File: src/rtl/seven_seg_pkg.sv
// Shared definitions for the seven-segment display path: segment codes,
// filter FSM states and the segment-to-hex inverse lookup.
package seven_seg_pkg;

  // Active-low segment codes, bit0 = a .. bit6 = g
  localparam logic [6:0] SEG_0     = 7'h40;
  localparam logic [6:0] SEG_1     = 7'h79;
  localparam logic [6:0] SEG_2     = 7'h24;
  localparam logic [6:0] SEG_3     = 7'h30;
  localparam logic [6:0] SEG_4     = 7'h19;
  localparam logic [6:0] SEG_5     = 7'h12;
  localparam logic [6:0] SEG_6     = 7'h02;
  localparam logic [6:0] SEG_7     = 7'h78;
  localparam logic [6:0] SEG_8     = 7'h00;
  localparam logic [6:0] SEG_9     = 7'h10;
  localparam logic [6:0] SEG_A     = 7'h08;
  localparam logic [6:0] SEG_B     = 7'h03;
  localparam logic [6:0] SEG_C     = 7'h46;
  localparam logic [6:0] SEG_D     = 7'h21;
  localparam logic [6:0] SEG_E     = 7'h06;
  localparam logic [6:0] SEG_F     = 7'h0E;
  localparam logic [6:0] SEG_BLANK = 7'h7F;

  typedef enum logic {
    SETTLING = 1'b0,
    LOCKED   = 1'b1
  } filt_state_t;

  // Returns {unknown, nibble}; unrecognised codes decode to nibble 0 with unknown set
  function automatic logic [4:0] seg2hex(input logic [6:0] seg);
    logic [4:0] res;
    case (seg)
      SEG_0:   res = 5'h00;
      SEG_1:   res = 5'h01;
      SEG_2:   res = 5'h02;
      SEG_3:   res = 5'h03;
      SEG_4:   res = 5'h04;
      SEG_5:   res = 5'h05;
      SEG_6:   res = 5'h06;
      SEG_7:   res = 5'h07;
      SEG_8:   res = 5'h08;
      SEG_9:   res = 5'h09;
      SEG_A:   res = 5'h0A;
      SEG_B:   res = 5'h0B;
      SEG_C:   res = 5'h0C;
      SEG_D:   res = 5'h0D;
      SEG_E:   res = 5'h0E;
      SEG_F:   res = 5'h0F;
      default: res = 5'h10;
    endcase
    return res;
  endfunction

endpackage

File: src/rtl/seven_seg_pattern_decode.sv
// Combinational inverse of the hex-to-segment encoder: 7 segment lines in,
// one nibble plus an unknown-pattern flag out.
module seven_seg_pattern_decode
  import seven_seg_pkg::*;
(
  input  logic [6:0] seg,
  output logic [3:0] nibble,
  output logic       unknown
);

  assign {unknown, nibble} = seg2hex(seg);

endmodule

File: src/rtl/seven_seg_scan_decoder.sv
// Monitor for a scanned seven-segment bus: samples digit select and segments,
// waits for them to settle, decodes each digit and publishes a whole word once
// every digit position has been seen.
module seven_seg_scan_decoder
  import seven_seg_pkg::*;
#(
  parameter int NUM_DIGITS    = 8,
  parameter int STABLE_CYCLES = 4
) (
  input  logic                    clk,
  input  logic                    rst,
  input  logic [6:0]              SegIn,
  input  logic [NUM_DIGITS-1:0]   DigSel,
  output logic [4*NUM_DIGITS-1:0] Dout,
  output logic                    DoutValid,
  output logic [NUM_DIGITS-1:0]   DigitErr,
  output logic                    SelErr
);

  localparam int         SW         = NUM_DIGITS + 7;
  localparam logic [7:0] STABLE_CNT = 8'(STABLE_CYCLES);

  logic [SW-1:0]           smp;
  logic [SW-1:0]           smp_d;
  logic [7:0]              cnt;
  logic [7:0]              cnt_next;
  filt_state_t             state;
  filt_state_t             state_next;
  logic                    changed;
  logic                    strobe;
  logic [NUM_DIGITS-1:0]   smp_sel;
  logic [6:0]              smp_seg;
  logic [NUM_DIGITS-1:0]   sel_hot;
  logic                    sel_blank;
  logic                    sel_onehot;
  logic [NUM_DIGITS-1:0]   capture;
  logic [3:0]              dec_nibble;
  logic                    dec_unknown;
  logic [NUM_DIGITS-1:0]   mask;
  logic [4*NUM_DIGITS-1:0] shadow;
  logic [NUM_DIGITS-1:0]   errsh;
  logic                    frame_full;

  assign smp_sel    = smp[SW-1:7];
  assign smp_seg    = smp[6:0];
  assign sel_hot    = ~smp_sel;
  assign sel_blank  = (smp_sel == '1);
  assign sel_onehot = $onehot(sel_hot);
  assign capture    = (strobe && sel_onehot) ? sel_hot : '0;
  assign frame_full = (mask == '1);

  seven_seg_pattern_decode u_decode (
    .seg     (smp_seg),
    .nibble  (dec_nibble),
    .unknown (dec_unknown)
  );

  // Input stage: one register on the pins plus the previous sample for change detection
  always_ff @(posedge clk) begin
    if (rst) begin
      smp   <= '0;
      smp_d <= '0;
    end else begin
      smp   <= {DigSel, SegIn};
      smp_d <= smp;
    end
  end

  // Filter state and stability counter registers
  always_ff @(posedge clk) begin
    if (rst) begin
      state <= SETTLING;
      cnt   <= '0;
    end else begin
      state <= state_next;
      cnt   <= cnt_next;
    end
  end

  // Stability filter: count identical samples and emit one strobe per settled value
  always_comb begin
    changed    = (smp != smp_d);
    cnt_next   = cnt;
    state_next = state;
    strobe     = 1'b0;
    case (state)
      SETTLING: begin
        if (changed)
          cnt_next = 8'd1;
        else if (cnt != 8'hFF)
          cnt_next = cnt + 8'd1;
      end
      LOCKED: begin
        if (changed)
          cnt_next = 8'd1;
      end
      default: begin
        cnt_next = 8'd1;
      end
    endcase
    if ((state == SETTLING || changed) && cnt_next == STABLE_CNT) begin
      strobe     = 1'b1;
      state_next = LOCKED;
    end else if (changed) begin
      state_next = SETTLING;
    end
  end

  // Frame assembly: capture strobed digits into the shadow word and publish full frames
  always_ff @(posedge clk) begin
    if (rst) begin
      mask      <= '0;
      shadow    <= '0;
      errsh     <= '0;
      Dout      <= '0;
      DigitErr  <= '0;
      DoutValid <= 1'b0;
      SelErr    <= 1'b0;
    end else begin
      DoutValid <= 1'b0;
      SelErr    <= strobe && !sel_blank && !sel_onehot;
      if (frame_full) begin
        Dout      <= shadow;
        DigitErr  <= errsh;
        DoutValid <= 1'b1;
      end
      for (int i = 0; i < NUM_DIGITS; i++) begin
        if (capture[i]) begin
          shadow[4*i +: 4] <= dec_nibble;
          errsh[i]         <= dec_unknown;
        end
      end
      mask <= (frame_full ? '0 : mask) | capture;
    end
  end

endmodule

File: config.mk
export PLATFORM = asap7
export DESIGN_NAME = seven_seg_scan_decoder
export DESIGN_NICKNAME = d
export VERILOG_FILES = /design/src/rtl/seven_seg_pkg.sv /design/src/rtl/seven_seg_pattern_decode.sv /design/src/rtl/seven_seg_scan_decoder.sv
export SDC_FILE = /design/constraint.sdc
export NUM_CORES = 1
export LEC_CHECK = 0
export ABC_AREA = 1
export BUFFER_PORTS_ARGS = -buffer_cell BUFx3_ASAP7_75t_R
export CAP_MARGIN = 40
export CORE_MARGIN = 1
export CORE_UTILIZATION = 45
export CORNER = BC
export DETAILED_ROUTE_END_ITERATION = 8
export GPL_TIMING_DRIVEN = 0
export PLACE_DENSITY_LB_ADDON = 0.15
export SLEW_MARGIN = 5
export SYNTH_ARGS = -nofsm -noshare
export SYNTH_HDL_FRONTEND = slang
export SYNTH_HIERARCHICAL = 1
export SYNTH_MINIMUM_KEEP_SIZE = 0
export SYNTH_SLANG_ARGS = --single-unit
export TNS_END_PERCENT = 20
File: constraint.sdc
# times in ps, capacitances in fF
create_clock -name clk -period 350 [get_ports clk]
set_input_delay 87.5 -clock clk [delete_from_list [all_inputs] [get_ports clk]]
set_output_delay 87.5 -clock clk [all_outputs]
set_load 0.5 [all_outputs]
==> results of run 1 <==
-- cell usage after synthesis (6+ instances only) --
library cell,count,share of area [%]
AND2x2,37,3.3
AND2x4,34,5.1
AO21x1,42,3.8
AOI21x1,52,6.2
BUFx2,19,1.4
BUFx6f,17,2.5
DFFHQNx1,129,39
INVx1,70,3.1
NAND2x1,26,2.3
NAND2x2,19,2.8
NAND3x1,6,0.98
NAND3x2,8,2.4
NOR2x1,45,4.0
NOR2x2,55,8.2
NOR3x1,7,1.1
OAI21x1,48,5.7
OR2x2,9,0.81
XOR2x2,9,1.5
-- layer usage --
metal | part of all wire [%] | wire (µm) | global-route usage (%)
M4 | 4.9 | 72 | 2.211
M5 | 2.8 | 41 | 2.046
M7 | 0 | 0 | 0
M2 | 41 | 597 | 14.97
M3 | 51 | 743 | 13.80
M6 | 0 | 0 | 0
-- worst max-delay path: cells and delay by family, from the launching register on --
| family | cells | cell delay, ps |
|---|---|---|
| AO/OA/AOI/OAI | 2 | 27 |
| XOR/XNOR | 2 | 59 |
| adder cells (fa/ha/maj) | 1 | 39 |
| buffers and inverters | 2 | 46 |
| flip-flops | 1 | 56 |
| AND/OR/NAND/NOR | 4 | 71 |
-- worst max-delay path by stage --
stage	slack, ps	cells past startpoint	from	to
2_1_floorplan	51	11	smp[7]	shadow[10]
3_3_place_gp	39	11	smp[7]	shadow[8]
3_5_place_dp	35	11	smp[7]	shadow[9]
4_1_cts	37	11	smp[7]	shadow[17]
5_1_grt	25	11	smp[7]	shadow[17]
6_report	36	11	smp[7]	shadow[10]
-- flip-flops by register name (all words and copies together) (netlist names) --
register,cells
DigitErr,8
state,1
Dout,32
errsh,8
DoutValid,1
smp,15
mask,8
shadow,32
SelErr,1
smp_d,15
cnt,8
-- cell families (layout without fill, tap and decap cells) --
| logic type | count (synthesis) | after routing | share of synthesized area, % |
|---|---|---|---|
| flip-flops | 129 | 129 | 38.50 |
| buffers and inverters | 121 | 211 | 8.790 |
| AND/OR/NAND/NOR | 261 | 261 | 32.83 |
| XOR/XNOR | 18 | 18 | 3.029 |
| adder cells (fa/ha/maj) | 1 | 1 | 0.2089 |
| AO/OA/AOI/OAI | 149 | 149 | 16.64 |
-- through the flow --
step	hold slack, ps	utilization, %	power (mW)	cells	setup slack [ps]
after floorplan	35.13	-	0.7019	679	50.56
after global placement	35.91	49.46	0.7163	845	39.05
after detailed placement	36.24	49.46	0.7177	845	34.89
after CTS	33.45	52.72	1.439	877	36.53
after global routing	31.84	52.72	1.460	877	25.07
final	36.01	52.72	1.428	877	36.24
-- final cells by class --
class	count	area [µm²]
plain buffers	41	4.826
well taps	108	3.149
flip-flops and latches	129	37.62
multi-input cells	429	51.50
fillers	1032	101.3
repair buffers	58	5.074
inverters	80	3.762
clock inverters	8	1.473
clock buffers	24	5.497
-- report_power, final --
part / switching [mW] / leakage, nW / total [mW] / internal (mW)
registers: 0.00624 / 21.2 / 0.567 / 0.561
logic: 0.0766 / 49.6 / 0.132 / 0.0556
clock network: 0.263 / 6.03 / 0.729 / 0.466
==> flow_summary.toml, run 1 <==
[hold_path]
hold_path.class = "in -> reg"
hold_end = "smp[11]"
holdPathStages = 2
worstHoldStart = "DigSel[4]"

[worst_setup_path]
max_stage_delay_ps = 56
crit_chain = "AND2x2 > OR2x2 > FAx1 > XNOR2x2 > XOR2x2 > AOI221x1 > BUFx6f > NAND3x2 > BUFx6f > OAI21x1 > NOR2x2"
worstPathMaxFanout = 10
ff2ff_setup_slack_ps = 36
reg2reg_to = "shadow[10]"
reg2reg_depth = 11
arrival_ps = 367
r2r_start = "smp[7]"
cp_common_cell = "BUFx6f"
end_kind = "flip-flop"
cp.required_ps = 403
cp-start-kind = "flip-flop"
cp_slowest_cell = "DFFHQNx1"
crit_type = "reg -> reg"

[grt]
first_global_vias = 5269
grt_pass1_wl_um = 2458
grt-ovfl-total = 0
grtUsageTotal_pct = 6.776
grt_max_degree = 17

[die]
num_rows = 54
dieArea_um2 = 280.0
design.core.area_um2 = 214.2
die_x_um = 16.73
dieHeight_um = 16.73
start_util_pct = 45.62
io_pins = 59

[place]
hpwlAfterDp_um = 1154
placed_area_um2 = 105.9
numPortBuffers = 58
gp_congestion = 0.5267

[clock_network]
htreeDepth = 4
cts_resized = 0
clkTransAtPathRegs_ps = 12
cts_tree = "done"
cts_setup_buffers = 0
postCtsHoldBufs = 0
clock_latency_ps = 62
cts_max_path_buffers = 2
clock_sinks = 129
clockRootBuffer = "BUFx4"
cts_made_buffers = 17

[synth]
syn_avg_cell_area_um2 = 0.1439
yosys_warnings = 33
synth_nets = 697
ys_types = 40
netlist_area_um2 = 97.70
synth_ff_type = "DFFHQNx1"
synthCells = 679
yosys_register_bits = 129
yosysSeqAreaShare_pct = 38.50
async_flop_share_pct = 0

[sta]
setup_violations = 0
timing.final.crit_share_pct = 89.65
fmax_mhz = 3187
finalHoldViolCount = 0
slew_headroom_pct = 73.30
fin_crit_ps = 313.8
worstMarginPinSlew_ps = 85.43
setup-tns-final_ps = 0
rsz0062_at_grt = "no"
slew_viol_final = 0
skew_ps = 4.373

[final_layout]
final_area_um2 = 112.9
final_common_cell = "DFFHQNx1"
drive_gt1_share_pct = 41.87
final_nets = 774
mostFrequentLayoutCells = "129 x DFFHQNx1, 70 x INVx1, 59 x BUFx3, 55 x NOR2x2, 52 x AOI21x1"
diodes = 0
area_growth_pct = 15.55

[power]
p_per_area_mw_per_mm2 = 12650
p_leak_nw = 76.79
vdd_drop_max_v = 0.004353

[routing]
drt-total-wl_um = 1455
drc = 0
drtIter0Drc = 51
ant_nets = 0
dr_total_vias = 5227
via_per_inst = 5.960
wl_per_cell_um = 1.659
drt_pass1_iterations = 2

[job]
cap_violations = 0

[run_status]
status = "complete, no violations"
Power figures use the tool's default switching activity.
==> inputs of run 2 (changes only) <==
- ABC_AREA: 1 -> default
==> run 2 against run 1 <==
Worst hold slack worse by 1.4 ps; cell count down 0.91%; power down 7.8%; non-clock buffer count up 10; clock skew up 0.37 ps; via count up 19%; sequential share of layout area up 3.2 points; clock power down 8.6%; global-route usage up 1.4 points; wire length up 19%; flip-flop and latch count unchanged; largest cell class unchanged.
==> flow_summary.toml, run 2 <==
[clock_network]
postCtsHoldBufs = 0
clock_sinks = 129
clkTransAtPathRegs_ps = 12
cts_max_path_buffers = 2
cts_tree = "done"
clockRootBuffer = "BUFx4"
cts_setup_buffers = 0
htreeDepth = 4
cts_made_buffers = 17
cts_resized = 0
clock_latency_ps = 63

[synth]
netlist_area_um2 = 89.27
post-synth-top-area-cell = "DFFHQNx1"
synth_area_leaders = "DFFHQNx1 42%, NOR2x1 8.4%, OA211x2 6.1%"
yosys_register_bits = 129
synth_compound_area_share_pct = 16.76
yosys_warnings = 33
yosysSeqAreaShare_pct = 42.14
synthXorXnorAreaFrac_pct = 3.413
syn_avg_cell_area_um2 = 0.1319
synth_comb_area_leader = "simple AND/OR/NAND/NOR gates"
synth-simple-area-share_pct = 29.30
async_flop_share_pct = 0
synth_ff_type = "DFFHQNx1"
synthCells = 677
netlist.area_leader.share_pct = 42.14
synth_common_cells = "129 x DFFHQNx1, 86 x NOR2x1, 70 x INVx1"
synthAdderAreaFrac_pct = 0.2286
yosysMostFrequentCell = "DFFHQNx1"
ys_types = 38
synth_nets = 695

[final_layout]
reg.largest.list = "Dout: 32 flops, shadow: 32 flops"
final_nets = 772
utilization_pct = 53.33
mostFrequentLayoutCells = "129 x DFFHQNx1, 86 x NOR2x1, 70 x INVx1, 59 x BUFx3, 53 x NAND2x1"
final_common_cell = "DFFHQNx1"
diodes = 0
area_growth_pct = 15.48
drive_gt1_share_pct = 38.59

[run_status]
status = "complete, no violations"

[sta]
timing.final.crit_share_pct = 95.81
worstMarginPinSlew_ps = 76.28
hold_slack_ps = 34.60
finalHoldViolCount = 0
setup-tns-final_ps = 0
rsz0062_at_grt = "no"
fin_crit_ps = 335.3
skew_ps = 4.748
slew_viol_final = 0
setup_violations = 0
slew_headroom_pct = 76.16
fmax_mhz = 2982

[die]
dieArea_um2 = 258.7
design.core.area_um2 = 193.3
start_util_pct = 46.18
dieHeight_um = 16.08
die_x_um = 16.08
num_rows = 51
io_pins = 59

[routing]
drc = 0
drt_pass1_iterations = 4
via_per_inst = 7.176
drt-total-wl_um = 1726
wl_per_cell_um = 1.986
dr_total_vias = 6236
drtIter0Drc = 140
ant_nets = 0

[job]
cap_violations = 0

[worst_setup_path]
cp-start-kind = "flip-flop"
arrival_ps = 388
end_kind = "flip-flop"
worstPathMaxFanout = 10
cp.required_ps = 403
crit_type = "reg -> reg"

[place]
gp_congestion = 0.5893
hpwlAfterDp_um = 1293
numPortBuffers = 58

[grt]
use_m3_pct = 16.91
first_global_vias = 5877
grt_max_degree = 17
grt-ovfl-total = 0
m2_usage_pct = 17.22
grtUsageTotal_pct = 8.180
grt_pass1_wl_um = 2767
grt_use_m4_pct = 2.846
grt-busiest-layer = "M2"

[power]
p_per_area_mw_per_mm2 = 12770
vdd_drop_max_v = 0.003829
p_leak_nw = 71.62

[hold_path]
hold_path.class = "in -> reg"
==> run 2: per-layer routing <==
metal | vias to the layer above | wire [µm]
M1 | 2525 | -
M2 | 3311 | 656
M3 | 343 | 870
M4 | 57 | 144
M5 | 0 | 55
M6 | 0 | 0
M7 | - | 0
==> run 2: final timing paths <==
path | cells after the start | endpoint | slack, ps | startpoint
setup / recovery | 9 | mask[2] | 15 | smp[7]
hold / removal | 2 | smp[11] | 35 | DigSel[4]
setup reg to reg | 9 | mask[2] | 15 | smp[7]
hold reg to reg | 1 | smp_d[4] | 42 | smp[4]
==> run 2: cell families after synthesis <==
kind of cell	count (synthesis)
AOI/OAI and AO/OA	130
xor gates and xnor gates	19
adders and majority gates	1
buffers and inverters	123
DFF	129
and+or+nand+nor	275
==> run 2: power by group <==
part | switching (mW) | internal, mW | leakage, nW
Combinational | 0.0451 | 0.0393 | 45.1
Clock | 0.248 | 0.419 | 5.38
Sequential | 0.00452 | 0.561 | 21.2
==> run 2: final cells by class <==
cell class                      instances  area [µm²]
Clock inverter                          8      0.7144
Sequential cell                       129       37.62
Clock buffer                           24       5.059
Fill cell                             969       90.24
Buffer                                 51       4.082
Timing Repair Buffer                   58       5.074
Tap cell                              102       2.974
Inverter                               72       3.208
Multi-Input combinational cell        425       44.37
==> run 2: critical path, stage by stage (launching register included) <==
cell and delay (ps):
DFFHQNx1 35, BUFx2 22, XNOR2x2 30, FAx1 62, OR4x1 33, OR3x1 20, BUFx2 22, NAND2x1 29
AND5x1 47, AO32x1 22
==> run 2: through the flow <==
step                      instance area, µm²  total power, mW  std cells  setup WS, ps
after floorplan                        89.27           0.6524        677         43.25
after CTS                              103.1            1.322        869         20.88
after detailed placement               97.32           0.6671        837         17.58
final                                  103.1            1.317        869         14.67
after global routing                   103.1            1.343        869         5.058
after global placement                 97.32           0.6661        837         24.27
==> inputs of run 3 (changes only) <==
- BUFFER_PORTS_ARGS: -buffer_cell BUFx3_ASAP7_75t_R -> -buffer_cell BUFx2_ASAP7_75t_R
- CORE_UTILIZATION: 45 -> 40
==> run 3 against run 2 <==
Via count rose by 1.3%; core utilization fell by 6.8 points; critical path type unchanged; largest cell class unchanged; sequential power hardly changed; critical path depth unchanged.
==> flow_summary.toml, run 3 (same netlist as run 2, synthesis figures left out) <==
[run_status]
status = "complete, no violations"

[die]
io_pins = 59
dieHeight_um = 16.94
design.core.area_um2 = 221.3
num_rows = 55
dieArea_um2 = 286.9
die_x_um = 16.94
start_util_pct = 40.34

[routing]
dr_total_vias = 6318
ant_nets = 0
drc = 0
highest_layer = "M5"
drtIter0Drc = 116
m2Wirelength_um = 719
m3WireLength_um = 894
wl_m4_um = 129
wl_per_cell_um = 2.039
drt-total-wl_um = 1788
via_per_inst = 7.204
drt_pass1_iterations = 4

[worst_setup_path]
r2r_start = "smp[8]"
worstPathMaxFanout = 10
end_kind = "flip-flop"
cp-start-kind = "flip-flop"
reg2reg_depth = 9
crit_type = "reg -> reg"
arrival_ps = 386
crit_start = "smp[8]"
cp.required_ps = 402

[sta]
setup_ws_ps = 16.02
rsz0062_at_grt = "no"
hold_slack_ps = 36.11
fmax_mhz = 2994
setup_violations = 0
fin_crit_ps = 334.0
skew_ps = 4.278
timing.final.crit_share_pct = 95.42
slew_viol_final = 0
slew_headroom_pct = 77.27
finalHoldViolCount = 0
worstMarginPinSlew_ps = 72.73
setup-tns-final_ps = 0

[power]
p_leak_nw = 70.27
p_per_area_mw_per_mm2 = 13220
total_power_mw = 1.360
vdd_drop_max_v = 0.004240

[clock_network]
clock_sinks = 129
clockRootBuffer = "BUFx4"
clkTransAtPathRegs_ps = 12
clock_latency_ps = 62
htreeDepth = 4
cts_resized = 0
cts_made_buffers = 17
cts_tree = "done"
postCtsHoldBufs = 0
cts_max_path_buffers = 2
cts_setup_buffers = 0

[place]
numPortBuffers = 58
dp_worst_setup_slack_ps = 17.48
gp_congestion = 0.5896
hpwlAfterDp_um = 1329
placed_area_um2 = 96.71
dp.cells = 845

[hold_path]
holdPathStages = 2
hold_path.class = "in -> reg"
worstHoldStart = "SegIn[1]"

[grt]
grtUsageTotal_pct = 7.597
grt-ovfl-total = 0
grt_pass1_wl_um = 2792
first_global_vias = 5766
grt_max_degree = 17

[final_layout]
layoutNonFillerInstCount = 877
final_area_um2 = 102.9
fill_cells = 1092
reg.largest.list = "Dout: 32 flops, shadow: 32 flops"
mostFrequentLayoutCells = "129 x DFFHQNx1, 105 x BUFx2, 86 x NOR2x1, 70 x INVx1, 53 x NAND2x1"
final_nets = 772
final_common_cell = "DFFHQNx1"
diodes = 0
area_growth_pct = 15.27
utilization_pct = 46.50
drive_gt1_share_pct = 38.59

[job]
cap_violations = 0
[run 3: changes by cell type in the layout (fill, tap and decap cells not counted)]
cell / change
BUFx2: +61
BUFx3: -58
INVx3: -2
INVx5: -2
BUFx12: +1
BUFx24: +1
INVx6: -1
[run 3: metal layers]
metal  up-vias  track usage (%)
M6           0                0
M2        3396            16.92
M1        2525                -
M3         354            15.65
M4          43            2.172
M5           0            2.222
M7           -                0
[run 3: final cells by class]
class / count / area, µm² / share of cell area (%)
well taps: 110 / 3.208 / 3.117
repair buffers: 58 / 4.228 / 4.109
flip-flops and latches: 129 / 37.62 / 36.55
clock buffers: 29 / 5.949 / 5.781
inverters: 72 / 3.208 / 3.117
multi-input cells: 425 / 44.37 / 43.11
clock inverters: 3 / 0.2479 / 0.2409
plain buffers: 51 / 4.082 / 3.967
[run 3: power breakdown]
part | switching (mW) | internal, mW
logic | 0.0454 | 0.0379
registers | 0.00457 | 0.562
clock network | 0.234 | 0.477
total | 0.284 | 1.08
[run 3: worst paths after layout]
path                            endpoint  slack, ps
worst max-delay path             mask[3]         16
worst min-delay path              smp[1]         36
worst max register to register   mask[3]         16
worst min register to register  smp_d[3]         40
[run 3: critical path, cell delays in order, from the launching register on]
cell	delay [ps]
DFFHQNx1	35
BUFx2	24
XNOR2x2	29
FAx1	60
OR4x1	33
OR3x1	20
BUFx2	22
NAND2x1	29
AND5x1	47
AO32x1	22
